**src/rtl/terminal_fifo_pkg.sv**
```systemverilog
// Shared register-map constants and the STATUS word layout for the terminal FIFO.
// Included by the top level so decode and read mux agree on one definition.
package terminal_fifo_pkg;

   localparam logic [7:0]  TERM_OFF_TXDATA    = 8'h00;
   localparam logic [7:0]  TERM_OFF_STATUS    = 8'h04;
   localparam logic [7:0]  TERM_OFF_CTRL      = 8'h08;
   localparam logic [7:0]  TERM_OFF_HIST      = 8'h10;

   localparam int          CTRL_CLR_OVF_BIT   = 0;
   localparam int          CTRL_FLUSH_BIT     = 1;

   localparam logic [31:0] TERM_READ_UNMAPPED = 32'hFFFF_FFFF;

   typedef struct packed {
      logic [15:0] rsvd_hi;
      logic [7:0]  count;
      logic [4:0]  rsvd_lo;
      logic        ovf;
      logic        full;
      logic        empty;
   } status_t;

   // Registers are word aligned; the two low address bits never select anything.
   function automatic logic [7:0] word_offset(input logic [7:0] byte_off);
      return byte_off & 8'hFC;
   endfunction

endpackage

```
**src/rtl/terminal_fifo_if.sv**
```systemverilog
// CPU data-memory bus plus the outgoing byte stream, bundled for the terminal FIFO.
// The master side is the CPU/sink environment; the slave side is the terminal.
interface terminal_fifo_if;

   logic        we;
   logic [31:0] addr;
   logic [31:0] data_write;
   logic [31:0] data_read;
   logic [7:0]  tx_data;
   logic        tx_valid;
   logic        tx_ready;

   modport master (
      output we, addr, data_write, tx_ready,
      input  data_read, tx_data, tx_valid
   );

   modport slave (
      input  we, addr, data_write, tx_ready,
      output data_read, tx_data, tx_valid
   );

endinterface

```
**src/rtl/terminal_fifo_sync_fifo.sv**
```systemverilog
// Generic first-word-fall-through synchronous FIFO with flush, reusable for an RX path.
// A push while full is still accepted if a pop frees a slot on the same edge.
module sync_fifo #(
   parameter int WIDTH = 8,
   parameter int DEPTH = 16
) (
   input  logic                     clk,
   input  logic                     reset,
   input  logic                     i_push,
   input  logic                     i_pop,
   input  logic                     i_flush,
   input  logic [WIDTH-1:0]         i_wdata,
   output logic [WIDTH-1:0]         o_rdata,
   output logic                     o_full,
   output logic                     o_empty,
   output logic [$clog2(DEPTH):0]   o_count
);

   localparam int PW = $clog2(DEPTH);
   localparam int CW = PW + 1;

   logic [WIDTH-1:0] r_mem [DEPTH];
   logic [PW-1:0]    r_wr_ptr;
   logic [PW-1:0]    r_rd_ptr;
   logic [CW-1:0]    r_count;
   logic             w_push;
   logic             w_pop;

   assign o_full  = (r_count == CW'(DEPTH));
   assign o_empty = (r_count == '0);
   assign o_count = r_count;
   assign o_rdata = r_mem[r_rd_ptr];

   assign w_pop  = i_pop && !o_empty;
   assign w_push = i_push && (!o_full || w_pop);

   // NOTE: state registers use non-blocking assignments so every always_ff samples pre-edge values.
   always_ff @(posedge clk) begin
      if (reset || i_flush) begin
         r_wr_ptr <= '0;
         r_rd_ptr <= '0;
         r_count  <= '0;
      end else begin
         if (w_push) r_wr_ptr <= r_wr_ptr + 1'b1;
         if (w_pop)  r_rd_ptr <= r_rd_ptr + 1'b1;
         case ({w_push, w_pop})
            2'b10:   r_count <= r_count + 1'b1;
            2'b01:   r_count <= r_count - 1'b1;
            default: r_count <= r_count;
         endcase
      end
   end

   // NOTE: storage has no reset; the pointers and count alone define which entries are valid.
   always_ff @(posedge clk) begin
      if (w_push) r_mem[r_wr_ptr] <= i_wdata;
   end

endmodule

```
**src/rtl/terminal_fifo.sv**
```systemverilog
// Memory-mapped character terminal: buffered TX byte stream, sticky overflow flag,
// readable status and a shift-register history of bytes delivered to the sink.
module terminal_fifo
   import terminal_fifo_pkg::*;
#(
   parameter logic [31:0] BASE_ADDR  = 32'h0000_0000,
   parameter int          DEPTH      = 16,
   parameter int          HIST_BYTES = 16
) (
   input  logic                      clk,
   input  logic                      reset,
   terminal_fifo_if.slave            bus,
   output logic [7:0]                o_terminal_bus,
   output logic [HIST_BYTES*8-1:0]   o_terminal_block
);

   logic                    w_hit;
   logic [7:0]              w_off;
   logic                    w_wr_txdata;
   logic                    w_wr_ctrl;
   logic                    w_flush;
   logic                    w_clr_ovf;
   logic                    w_pop;
   logic                    w_full;
   logic                    w_empty;
   logic [$clog2(DEPTH):0]  w_count;
   logic [7:0]              w_head;
   status_t                 w_status;
   logic                    w_unused_wdata;

   logic                    r_ovf;
   logic [7:0]              r_terminal_bus;
   logic [HIST_BYTES*8-1:0] r_block;

   assign w_hit       = (bus.addr[31:8] == BASE_ADDR[31:8]);
   assign w_off       = word_offset(bus.addr[7:0]);
   assign w_wr_txdata = bus.we && w_hit && (w_off == TERM_OFF_TXDATA);
   assign w_wr_ctrl   = bus.we && w_hit && (w_off == TERM_OFF_CTRL);
   assign w_flush     = w_wr_ctrl && bus.data_write[CTRL_FLUSH_BIT];
   assign w_clr_ovf   = w_wr_ctrl && bus.data_write[CTRL_CLR_OVF_BIT];
   assign w_pop       = !w_empty && bus.tx_ready;

   assign w_unused_wdata = ^bus.data_write[31:8];

   sync_fifo #(
      .WIDTH (8),
      .DEPTH (DEPTH)
   ) u_tx_fifo (
      .clk     (clk),
      .reset   (reset),
      .i_push  (w_wr_txdata),
      .i_pop   (bus.tx_ready),
      .i_flush (w_flush),
      .i_wdata (bus.data_write[7:0]),
      .o_rdata (w_head),
      .o_full  (w_full),
      .o_empty (w_empty),
      .o_count (w_count)
   );

   assign bus.tx_data  = w_head;
   assign bus.tx_valid = !w_empty;

   // A rejected push and a clear on the same edge leave ovf set.
   always_ff @(posedge clk) begin
      if (reset) begin
         r_ovf <= 1'b0;
      end else if (w_wr_txdata && w_full && !w_pop) begin
         r_ovf <= 1'b1;
      end else if (w_clr_ovf) begin
         r_ovf <= 1'b0;
      end
   end

   always_ff @(posedge clk) begin
      if (reset) begin
         r_terminal_bus <= 8'h00;
         r_block        <= '0;
      end else if (w_pop) begin
         r_terminal_bus <= w_head;
         r_block        <= {r_block[HIST_BYTES*8-9:0], w_head};
      end
   end

   assign o_terminal_bus   = r_terminal_bus;
   assign o_terminal_block = r_block;

   always_comb begin
      w_status         = '0;
      w_status.count   = 8'(w_count);
      w_status.ovf     = r_ovf;
      w_status.full    = w_full;
      w_status.empty   = w_empty;
   end

   // NOTE: defaulting the output first keeps every path assigned, so no latch is inferred.
   always_comb begin
      bus.data_read = TERM_READ_UNMAPPED;
      if (w_hit) begin
         case (w_off)
            TERM_OFF_TXDATA: bus.data_read = TERM_READ_UNMAPPED;
            TERM_OFF_STATUS: bus.data_read = w_status;
            TERM_OFF_CTRL:   bus.data_read = 32'h0;
            default: begin
               for (int k = 0; k < HIST_BYTES / 4; k++) begin
                  if (w_off == TERM_OFF_HIST + 8'(4 * k)) bus.data_read = r_block[32*k +: 32];
               end
            end
         endcase
      end
   end

endmodule

```
**src/flat_wrapper.sv**
```systemverilog
// flat-port wrapper written by rule: the top's interface ports become plain ports
module terminal_fifo_flat import terminal_fifo_pkg::*;
#(
   parameter logic [31:0] BASE_ADDR  = 32'h0000_0000,
   parameter int          DEPTH      = 16,
   parameter int          HIST_BYTES = 16
)
  (clk, reset, o_terminal_bus, o_terminal_block, bus_we, bus_addr, bus_data_write, bus_tx_ready, bus_data_read, bus_tx_data, bus_tx_valid);
  terminal_fifo_if bus_i ();
  input  logic clk;
  input  logic reset;
  output logic [7:0] o_terminal_bus;
  output logic [HIST_BYTES*8-1:0] o_terminal_block;
  input wire logic [$bits(bus_i.we)-1:0] bus_we;
  input wire logic [$bits(bus_i.addr)-1:0] bus_addr;
  input wire logic [$bits(bus_i.data_write)-1:0] bus_data_write;
  input wire logic [$bits(bus_i.tx_ready)-1:0] bus_tx_ready;
  output wire logic [$bits(bus_i.data_read)-1:0] bus_data_read;
  output wire logic [$bits(bus_i.tx_data)-1:0] bus_tx_data;
  output wire logic [$bits(bus_i.tx_valid)-1:0] bus_tx_valid;
  assign bus_i.we = bus_we;
  assign bus_i.addr = bus_addr;
  assign bus_i.data_write = bus_data_write;
  assign bus_i.tx_ready = bus_tx_ready;
  assign bus_data_read = bus_i.data_read;
  assign bus_tx_data = bus_i.tx_data;
  assign bus_tx_valid = bus_i.tx_valid;
  terminal_fifo #(.BASE_ADDR(BASE_ADDR), .DEPTH(DEPTH), .HIST_BYTES(HIST_BYTES)) u_core (.clk(clk), .reset(reset), .bus(bus_i), .o_terminal_bus(o_terminal_bus), .o_terminal_block(o_terminal_block));
endmodule
```
**config.mk**
```make
export PLATFORM = asap7
export DESIGN_NAME = terminal_fifo_flat
export DESIGN_NICKNAME = d
export VERILOG_FILES = /design/src/rtl/terminal_fifo_pkg.sv /design/src/rtl/terminal_fifo_if.sv /design/src/rtl/terminal_fifo_sync_fifo.sv /design/src/rtl/terminal_fifo.sv /design/src/flat_wrapper.sv
export SDC_FILE = /design/constraint.sdc
export NUM_CORES = 1
export LEC_CHECK = 0
export BUFFER_PORTS_ARGS = -buffer_cell BUFx4_ASAP7_75t_R
export CORE_ASPECT_RATIO = 0.9
export CORE_MARGIN = 1
export CORE_UTILIZATION = 30
export CORNER = TC
export CTS_CLUSTER_DIAMETER = 50
export DETAILED_ROUTE_END_ITERATION = 7
export GPL_TIMING_DRIVEN = 0
export PLACE_DENSITY = 0.52
export SYNTH_ARGS = -nofsm -noshare
export SYNTH_HDL_FRONTEND = slang
export SYNTH_SLANG_ARGS = --single-unit
```
**constraint.sdc**
```tcl
# times in ps, capacitances in fF
create_clock -name clk -period 681 [get_ports clk]
set_input_delay 136.2 -clock clk [delete_from_list [all_inputs] [get_ports clk]]
set_output_delay 136.2 -clock clk [all_outputs]
set_load 2 [all_outputs]
```
==> flow_summary.ini, run 1 <==
[yosys]
yosys.area.top_type = DFFHQNx1
synthDistinctLibCells = 25
synthArstFlopShare_pct = 0
synth_ff_type = DFFHQNx1
synthCells = 1597
syn-num-nets = 1667
synth-seq-cells = 274
syn_avg_cell_area_sq_um = 0.125
ys_top_cells_by_area = DFFHQNx1 40%, NAND2x1 15%, OA211x2 11%, OA21x2 7.4%, INVx1 4.7%
synthesis.area_sq_um = 199
yosysTopAreaCellShare_pct = 40.1
yosysWarnings = 1
synth-seq-area-share_pct = 40.1

[placed_design]
dpl-instance-area_sq_um = 228
port_buffers = 216
dp.final_hpwl_mm = 4.88
gp_congestion = 0.592
pre_cts_ws_ps = 83.5

[die]
ios = 245
start_util_pct = 30.2
core_area_sq_um = 659
fp-row-count = 90
die_h_um = 26.4
dieArea_sq_um = 771
die_x_um = 29.2

[power_and_ir_drop]
vdd_drop_max_v = 0.00323
p_total_mw = 1.99
leakage_nw = 246
power_per_cell_area_mw_per_mm2 = 8450

[timing]
fmax_mhz = 1700
fin_setup_tns_ps = 0
fin_ws_ps = 93.9
finalHoldViolCount = 0
fin_crit_ps = 587
rsz0062_at_grt = false
setup_viol = 0
fin_skew_ps = 8.47
worst_pin_slew_ps = 72.3
slew_violations = 0
max_slew_margin_pct = 77.4
min_period_over_period_pct = 86.2

[cells_and_area]
layout_commonest_cell = NAND2x1
drive_gt1_share_pct = 42.3
diodes = 0
regArea_sq_um = 79.9
nNetsFinal = 1903
stdcell_area_sq_um = 235
fillCellCount = 3235
areaGrowthSynthToFinish_pct = 18.2
layout_common_cells = 349 x NAND2x1, 274 x DFFHQNx1, 216 x BUFx4, 215 x INVx1, 193 x OA211x2
multi_input_area_sq_um = 96.4

[clock_tree]
cts_root_buffer = BUFx8
holdBufCountCts = 0
cts_buffers = 18
cts_resized = 0
ctsLongestPathBuffers = 3
postCtsSetupRepairBufs = 0
cts_max_level = 1
path_clk_slew_ps = 14
cts_sinks = 274
cts_tree = built
clkLatencyLatePin_ps = 93

[worst_setup_path]
end_kind = primary output
cp_max_fo = 10
path_buf_inv = 4
path_delay_family = buffers and inverters
worst-setup-path-type = primary input to primary output
worstReg2RegStart = u_core.u_tx_fifo.o_count[3]
arrival_ps = 451
start_kind = primary input
timing.rr.end = u_core.u_tx_fifo.o_count[2]
cpPeakStageDelay_ps = 62
critical_path.startpoint = bus_addr[14]
required_ps = 545
reg2reg_depth = 11
crit_slowest_cell = OR5x1
path_cells = BUFx4 -> OR4x1 -> OR5x1 -> NOR3x1 -> OA21x2 -> BUFx2 -> BUFx2 -> OAI21x1 -> BUFx4
rrSetupSlack_ps = 241

[grt]
grt_pass1_vias = 13600
overflow = 0
grt_pass1_wl_mm = 8.74
grt_max_degree = 23
grt_util_all_layers_pct = 9.27

[drt]
vias_per_cell = 7.46
drt_first_pass_iters = 4
wl_per_cell_um = 2.98
via_count = 15400
drt-total-wl_mm = 6.16
dr.max_layer_used = M5
detail-route-antenna-nets = 0
drt-initial-drc-count = 298
dr_wl_m4_um = 487
drc_errors = 0
wl_m3_mm = 2.96
wl_m2_mm = 2.55

[worst_hold_path]
worstHoldPathType = flip-flop to flip-flop
min_from = u_core.u_tx_fifo.r_mem[10][6]
whs_path_depth = 2
hold_end = u_core.u_tx_fifo.r_mem[10][6]

[run_status]
status = completed

[flow_run]
cap_violations = 0
through the flow:
step / utilization, % / hold slack (ps) / cells
floorplan: - / 62.6 / 1597
global placement: 34.6 / 64.9 / 2039
detailed placement: 34.6 / 64.8 / 2039
CTS: 35.7 / 63.4 / 2069
global route: 35.7 / 61.9 / 2069
finish: 35.7 / 65.1 / 2069
cells by family after synthesis:
| family | count (synthesis) | synth area share [%] |
|---|---|---|
| AOI/OAI and AO/OA | 479 | 26.7 |
| and+or+nand+nor | 477 | 21.3 |
| buffers and inverters | 363 | 11.5 |
| DFF | 274 | 40.1 |
| xor gates and xnor gates | 2 | 0.161 |
| adders and majority gates | 2 | 0.205 |
worst reg2reg max path, delay by kind of cell (launching register included):
| family | cells | stage delay [ps] |
|---|---|---|
| compound gates | 3 | 58 |
| flops | 1 | 71 |
| simple gates | 2 | 99 |
| buf+inv | 4 | 102 |
| fa+ha+maj | 2 | 99 |
how the worst max path moves through the flow:
stage	cells after the start	slack, ps	endpoint
2_1_floorplan	11	144	u_core.u_tx_fifo.o_count[2]
4_1_cts	9	94	bus_data_read[16]
3_3_place_gp	12	88	u_core.u_tx_fifo.o_count[2]
3_5_place_dp	12	84	u_core.u_tx_fifo.o_count[2]
5_1_grt	9	84	bus_data_read[16]
6_report	9	94	bus_data_read[16]
synth_stat cells, types with 3 or more instances:
cell	number
BUFx12f	7
AND4x1	3
OR2x2	12
INVx1	215
OAI21x1	12
NAND2x1	349
AND3x1	19
OA21x2	144
AO221x1	30
NOR2x1	5
OA211x2	193
OR5x1	8
OR3x1	29
AOI21x1	7
BUFx3	12
AND2x2	34
AO22x1	30
NOR3x1	3
DFFHQNx1	274
BUFx2	113
OR4x1	15
AO21x1	63
BUFx6f	16
report_power, final:
part / internal (mW) / switching, mW / leakage [nW]
Combinational: 0.401 / 0.429 / 175
Clock: 0.204 / 0.182 / 10.7
Sequential: 0.659 / 0.116 / 59.9
cell type report:
class	instances	share of cell area, %
Sequential cell	274	33.9
Buffer	148	5.71
Tap cell	226	2.80
Multi-Input combinational cell	960	40.9
Clock inverter	4	0.477
Clock buffer	26	2.78
Timing Repair Buffer	216	9.36
Inverter	215	3.99
layer usage:
layer  global-route usage [%]  up-vias
M1                          -     5777
M6                          0        0
M5                       1.67        0
M2                       22.6     8602
M7                          0        -
M4                       2.09      189
M3                       18.6      877
sequential cells by signal (all words and copies together) (netlist names), named ones only:
signal                     flops
u_core.u_tx_fifo.o_count       5
u_core.r_ovf                   1
u_core.u_tx_fifo.r_mem       128
u_core.u_tx_fifo.r_wr_ptr      4
u_core.u_tx_fifo.r_rd_ptr      4
u_core.o_terminal_block      128
(Power assumes the default switching activity.)
==> run 2, diff against run 1 <==
--- a/config.mk
+++ b/config.mk
@@ -5,7 +5,7 @@
 export SDC_FILE = /design/constraint.sdc
 export NUM_CORES = 1
 export LEC_CHECK = 0
-export BUFFER_PORTS_ARGS = -buffer_cell BUFx4_ASAP7_75t_R
+export BUFFER_PORTS_ARGS = -buffer_cell BUFx2_ASAP7_75t_R
 export CORE_ASPECT_RATIO = 0.9
 export CORE_MARGIN = 1
 export CORE_UTILIZATION = 30
==> run 2 against run 1 <==
  * Final cell count stayed put
  * Worst hold slack worse by 2.5 ps
  * First-iteration DRC count grew 11%
  * Design area decreased by 3.0%
  * Critical path type unchanged
  * Largest cell class unchanged
==> flow_summary.ini, run 2 (synthesis results as in run 1) <==
[timing]
rsz0062_at_grt = false
holdWs_ps = 62.6
finalHoldViolCount = 0
fin_crit_ps = 579
min_period_over_period_pct = 85.0
fmax_mhz = 1730
fin_skew_ps = 9.17
fin_setup_tns_ps = 0
max_slew_margin_pct = 77.8
setup_viol = 0
worst_pin_slew_ps = 71.1
fin_ws_ps = 102
slew_violations = 0

[worst_hold_path]
min_from = reset
whs_path_depth = 2
worstHoldPathType = primary input to flip-flop
hold_end = u_core.r_ovf

[placed_design]
dp.final_hpwl_mm = 4.83
dpl-instance-area_sq_um = 222
port_buffers = 216
gp_congestion = 0.593
pre_cts_ws_ps = 89.8
dpl.cell_count = 2039

[drt]
wl_m2_mm = 2.53
drt-initial-drc-count = 332
via_count = 15500
drt-total-wl_mm = 6.12
drc_errors = 0
dr_wl_m4_um = 472
dr.max_layer_used = M5
detail-route-antenna-nets = 0
wl_per_cell_um = 2.96
drt_first_pass_iters = 4
vias_per_cell = 7.47
wl_m3_mm = 2.96

[worst_setup_path]
end_kind = primary output
start_kind = primary input
worst-setup-path-type = primary input to primary output
cpPeakStageDelay_ps = 62
reg2reg_depth = 11
arrival_ps = 443
worstReg2RegStart = u_core.u_tx_fifo.o_count[3]
cp_max_fo = 10
required_ps = 545
crit_slowest_cell = OR5x1
rrSetupSlack_ps = 234
cpMostUsedCell = BUFx2
path_cells = BUFx2 -> OR4x1 -> OR5x1 -> NOR3x1 -> OA21x2 -> BUFx2 -> BUFx2 -> OAI21x1 -> BUFx2
timing.rr.end = u_core.u_tx_fifo.o_count[2]

[grt]
overflow = 0
grt_pass1_wl_mm = 8.71
grt_pass1_vias = 13900
grt_max_degree = 24
grt_util_all_layers_pct = 9.18

[clock_tree]
cts_sinks = 274
postCtsSetupRepairBufs = 0
cts_buffers = 17
cts_root_buffer = BUFx8
cts_resized = 0
path_clk_slew_ps = 16
holdBufCountCts = 0
cts_tree = built
cts_max_level = 1
clkLatencyLatePin_ps = 91
ctsLongestPathBuffers = 3

[cells_and_area]
stdcell_area_sq_um = 228
layout_common_cells = 349 x NAND2x1, 331 x BUFx2, 274 x DFFHQNx1, 215 x INVx1, 193 x OA211x2
layout_commonest_cell = NAND2x1
nNetsFinal = 1902
drive_gt1_share_pct = 42.3
fillCellCount = 3221
diodes = 0
areaGrowthSynthToFinish_pct = 14.7
layout.cells.non_filler = 2069

[power_and_ir_drop]
vdd_drop_max_v = 0.00355
leakage_nw = 229
power_per_cell_area_mw_per_mm2 = 8410

[die]
dieArea_sq_um = 771
core_area_sq_um = 659
die_h_um = 26.4
fp-row-count = 90
die_x_um = 29.2
ios = 245
start_util_pct = 30.2

[run_status]
status = completed

[flow_run]
cap_violations = 0
run 2: area by class of cell:
class	instances	area [sq um]	share of cell area [%]
clock inverters	5	0.437	0.192
multi-input cells	960	96.4	42.2
flip-flops and latches	274	79.9	35.0
plain buffers	148	13.5	5.89
inverters	215	9.40	4.12
clock buffers	25	6.44	2.82
repair buffers	216	15.7	6.89
well taps	226	6.59	2.89
run 2: how the worst max path moves through the flow:
stage,startpoint,to,cells past startpoint
after floorplan,bus_addr[25],u_core.u_tx_fifo.o_count[2],11
after global placement,bus_addr[7],u_core.u_tx_fifo.o_count[2],12
after detailed placement,bus_addr[7],u_core.u_tx_fifo.o_count[2],12
after CTS,bus_addr[14],bus_data_read[16],9
after global routing,bus_addr[25],bus_data_read[16],9
final,bus_addr[25],bus_data_read[20],9
run 2: power breakdown:
part           internal, mW  switching, mW  total, mW
registers             0.658          0.116      0.775
clock network         0.201          0.178      0.379
logic                 0.338          0.429      0.767
run 2: critical path: cells and delay by family:
kind | cells | cell delay [ps]
buffers and inverters | 4 | 129
AOI/OAI and AO/OA | 2 | 51
and+or+nand+nor | 3 | 120
run 2: per-layer routing:
metal | track usage (%) | vias up
M7 | 0 | -
M6 | 0 | 0
M5 | 1.52 | 0
M4 | 2.38 | 165
M3 | 18.7 | 823
M2 | 21.9 | 8697
M1 | - | 5776
run 2: metrics by stage:
stage	utilization, %	total power [mW]
2_1_floorplan	-	1.30
3_3_place_gp	33.6	1.56
3_5_place_dp	33.6	1.56
4_1_cts	34.7	1.92
5_1_grt	34.7	1.98
6_report	34.7	1.92
==> run 3, diff against run 2 <==
==> constraint.sdc (replaced) <==
# times in ps, capacitances in fF
create_clock -name clk -period 537 [get_ports clk]
set_input_delay 107.4 -clock clk [delete_from_list [all_inputs] [get_ports clk]]
set_output_delay 107.4 -clock clk [all_outputs]
set_load 2 [all_outputs]
==> run 3 against run 2 <==
  * Worst setup slack got worse by 90 ps
  * Global-route usage did not move
  * Final cell count did not move
  * Power increased by 27%
  * Non-clock buffer count stayed put
  * Critical path depth shrank 1
  * Clock-buffer cell count stayed put
  * Routed wire length unchanged
  * Critical path type is now flip-flop to primary output
  * Largest cell class unchanged
  * Largest power group unchanged
  * Highest routed layer unchanged
==> flow_summary.ini, run 3 (synthesis results as in run 1) <==
[drt]
wl_m2_mm = 2.53
dr_wl_m4_um = 472
via_count = 15500
drt-total-wl_mm = 6.12
vias_per_cell = 7.47
drt-initial-drc-count = 332
drc_errors = 0
wl_per_cell_um = 2.96
detail-route-antenna-nets = 0
wl_m3_mm = 2.96
drt_first_pass_iters = 4

[worst_setup_path]
path_cells = BUFx2 -> BUFx2 -> INVx1 -> OA211x2 -> AO21x1 -> AO21x1 -> AO21x1 -> BUFx2
rrSetupSlack_ps = 90
reg2reg_depth = 11
crit_slowest_cell = OA211x2
arrival_ps = 417
worst-setup-path-type = flip-flop to primary output
start_kind = flip-flop
cpPeakStageDelay_ps = 51
required_ps = 430
timing.rr.end = u_core.u_tx_fifo.o_count[2]
end_kind = primary output
cp_max_fo = 10
path_delay_family = buffers and inverters
path_buf_inv = 4
worstReg2RegStart = u_core.u_tx_fifo.o_count[3]

[timing]
holdWs_ps = 33.8
rsz0062_at_grt = false
worst_pin_slew_ps = 71.1
fin_ws_ps = 12.4
max_slew_margin_pct = 77.8
setup_viol = 0
fin_skew_ps = 9.17
fin_setup_tns_ps = 0
fin_crit_ps = 525
fmax_mhz = 1910
min_period_over_period_pct = 97.7
slew_violations = 0
finalHoldViolCount = 0

[power_and_ir_drop]
vdd_drop_max_v = 0.00450
p_sw_share_pct = 37.7
pwr-share-seq_pct = 40.3
p_int_mw = 1.52
pwr-share-comb_pct = 39.9
power_frac_clock_pct = 19.7
switching_power_mw = 0.918
leakage_nw = 230
power_per_cell_area_mw_per_mm2 = 10700

[placed_design]
port_buffers = 216
pre_cts_ws_ps = -25.4
gp_congestion = 0.593
dp.final_hpwl_mm = 4.83

[worst_hold_path]
hold_end = u_core.r_ovf
min_from = reset
whs_path_depth = 2
worstHoldPathType = primary input to flip-flop

[die]
core_area_sq_um = 659
ios = 245
start_util_pct = 30.2
die_h_um = 26.4
fp-row-count = 90
dieArea_sq_um = 771
die_x_um = 29.2

[clock_tree]
cts_tree = built
postCtsSetupRepairBufs = 0
cts_root_buffer = BUFx8
path_clk_slew_ps = 16
holdBufCountCts = 0
cts_max_level = 1
cts_buffers = 17
cts_sinks = 274
clkLatencyLatePin_ps = 91
ctsLongestPathBuffers = 3

[grt]
gr-usage-m2_pct = 21.9
grt_max_degree = 24
grt_pass1_vias = 13900
use_m4_pct = 2.38
use_m3_pct = 18.7
grt_util_all_layers_pct = 9.18
busiest_layer = M2
overflow = 0
grt_pass1_wl_mm = 8.71

[cells_and_area]
nNetsFinal = 1902
layout_common_cells = 349 x NAND2x1, 330 x BUFx2, 274 x DFFHQNx1, 215 x INVx1, 193 x OA211x2
layout_commonest_cell = NAND2x1
fillCellCount = 3220
diodes = 0
multi_input_area_sq_um = 96.4
drive_gt1_share_pct = 42.3
finalCoreUtilization_pct = 34.7
areaGrowthSynthToFinish_pct = 14.7
regArea_sq_um = 79.9

[run_status]
status = completed

[flow_run]
cap_violations = 0
-- run 3: cell count changes in the layout (fill, tap and decap cells not counted) --
cell | before | now
BUFx3 | 12 | 13
BUFx2 | 331 | 330
-- run 3: worst max-delay path by stage --
stage	startpoint	endpoint	slack, ps	cells past startpoint
6_report	flip-flop	bus_tx_data[7]	12	8
5_1_grt	flip-flop	bus_tx_data[1]	0.06	8
4_1_cts	flip-flop	bus_tx_data[2]	11	8
3_5_place_dp	bus_addr[7]	u_core.u_tx_fifo.o_count[2]	-25	12
3_3_place_gp	bus_addr[7]	u_core.u_tx_fifo.o_count[2]	-20	12
2_1_floorplan	bus_addr[25]	u_core.u_tx_fifo.o_count[2]	28	11
-- run 3: area by class of cell --
class / instances / area share [%]
clock buffer: 25 / 2.82
multi-input combinational: 960 / 42.2
timing repair buffer: 216 / 6.89
tap: 226 / 2.89
inverter: 215 / 4.12
buffer: 148 / 5.90
clock inverter: 5 / 0.191
sequential: 274 / 35.0
-- run 3: per-stage QoR --
step	instance area (sq um)	total power, mW	std cells
after floorplan	199	1.65	1597
after global placement	222	1.97	2039
after detailed placement	222	1.98	2039
after CTS	228	2.44	2069
after global routing	228	2.51	2069
final	228	2.44	2069
-- run 3: metal layers --
layer  up-vias  part of all wire, %
M7           -                    0
M6           0                    0
M5           0                  2.5
M4         165                  7.7
M3         823                   48
M2        8694                   41
M1        5776                    -
-- run 3: power by group through the flow --
stage / Combinational (mW) / Sequential, mW / Clock [mW]
floorplan: 0.698 / 0.955 / 0
detailed placement: 0.973 / 1.00 / 0
global route: 1.02 / 0.988 / 0.500
global placement: 0.971 / 1.00 / 0
finish: 0.973 / 0.982 / 0.481
CTS: 0.976 / 0.981 / 0.483
-- run 3: worst reg2reg max path: cells and delay by family, from the launching register on --
kind / cells / stage delay [ps]
AND/OR/NAND/NOR: 2 / 99
buffers and inverters: 4 / 102
flip-flops: 1 / 73
adder cells (fa/ha/maj): 2 / 100
AO/OA/AOI/OAI: 3 / 57
-- run 3: what timing repair did --
item | 4_1_cts | 5_1_grt
endpoints found under the hold margin | 0 | 0
endpoints found under the setup margin | 0 | 2
resized for setup | 0 | 1
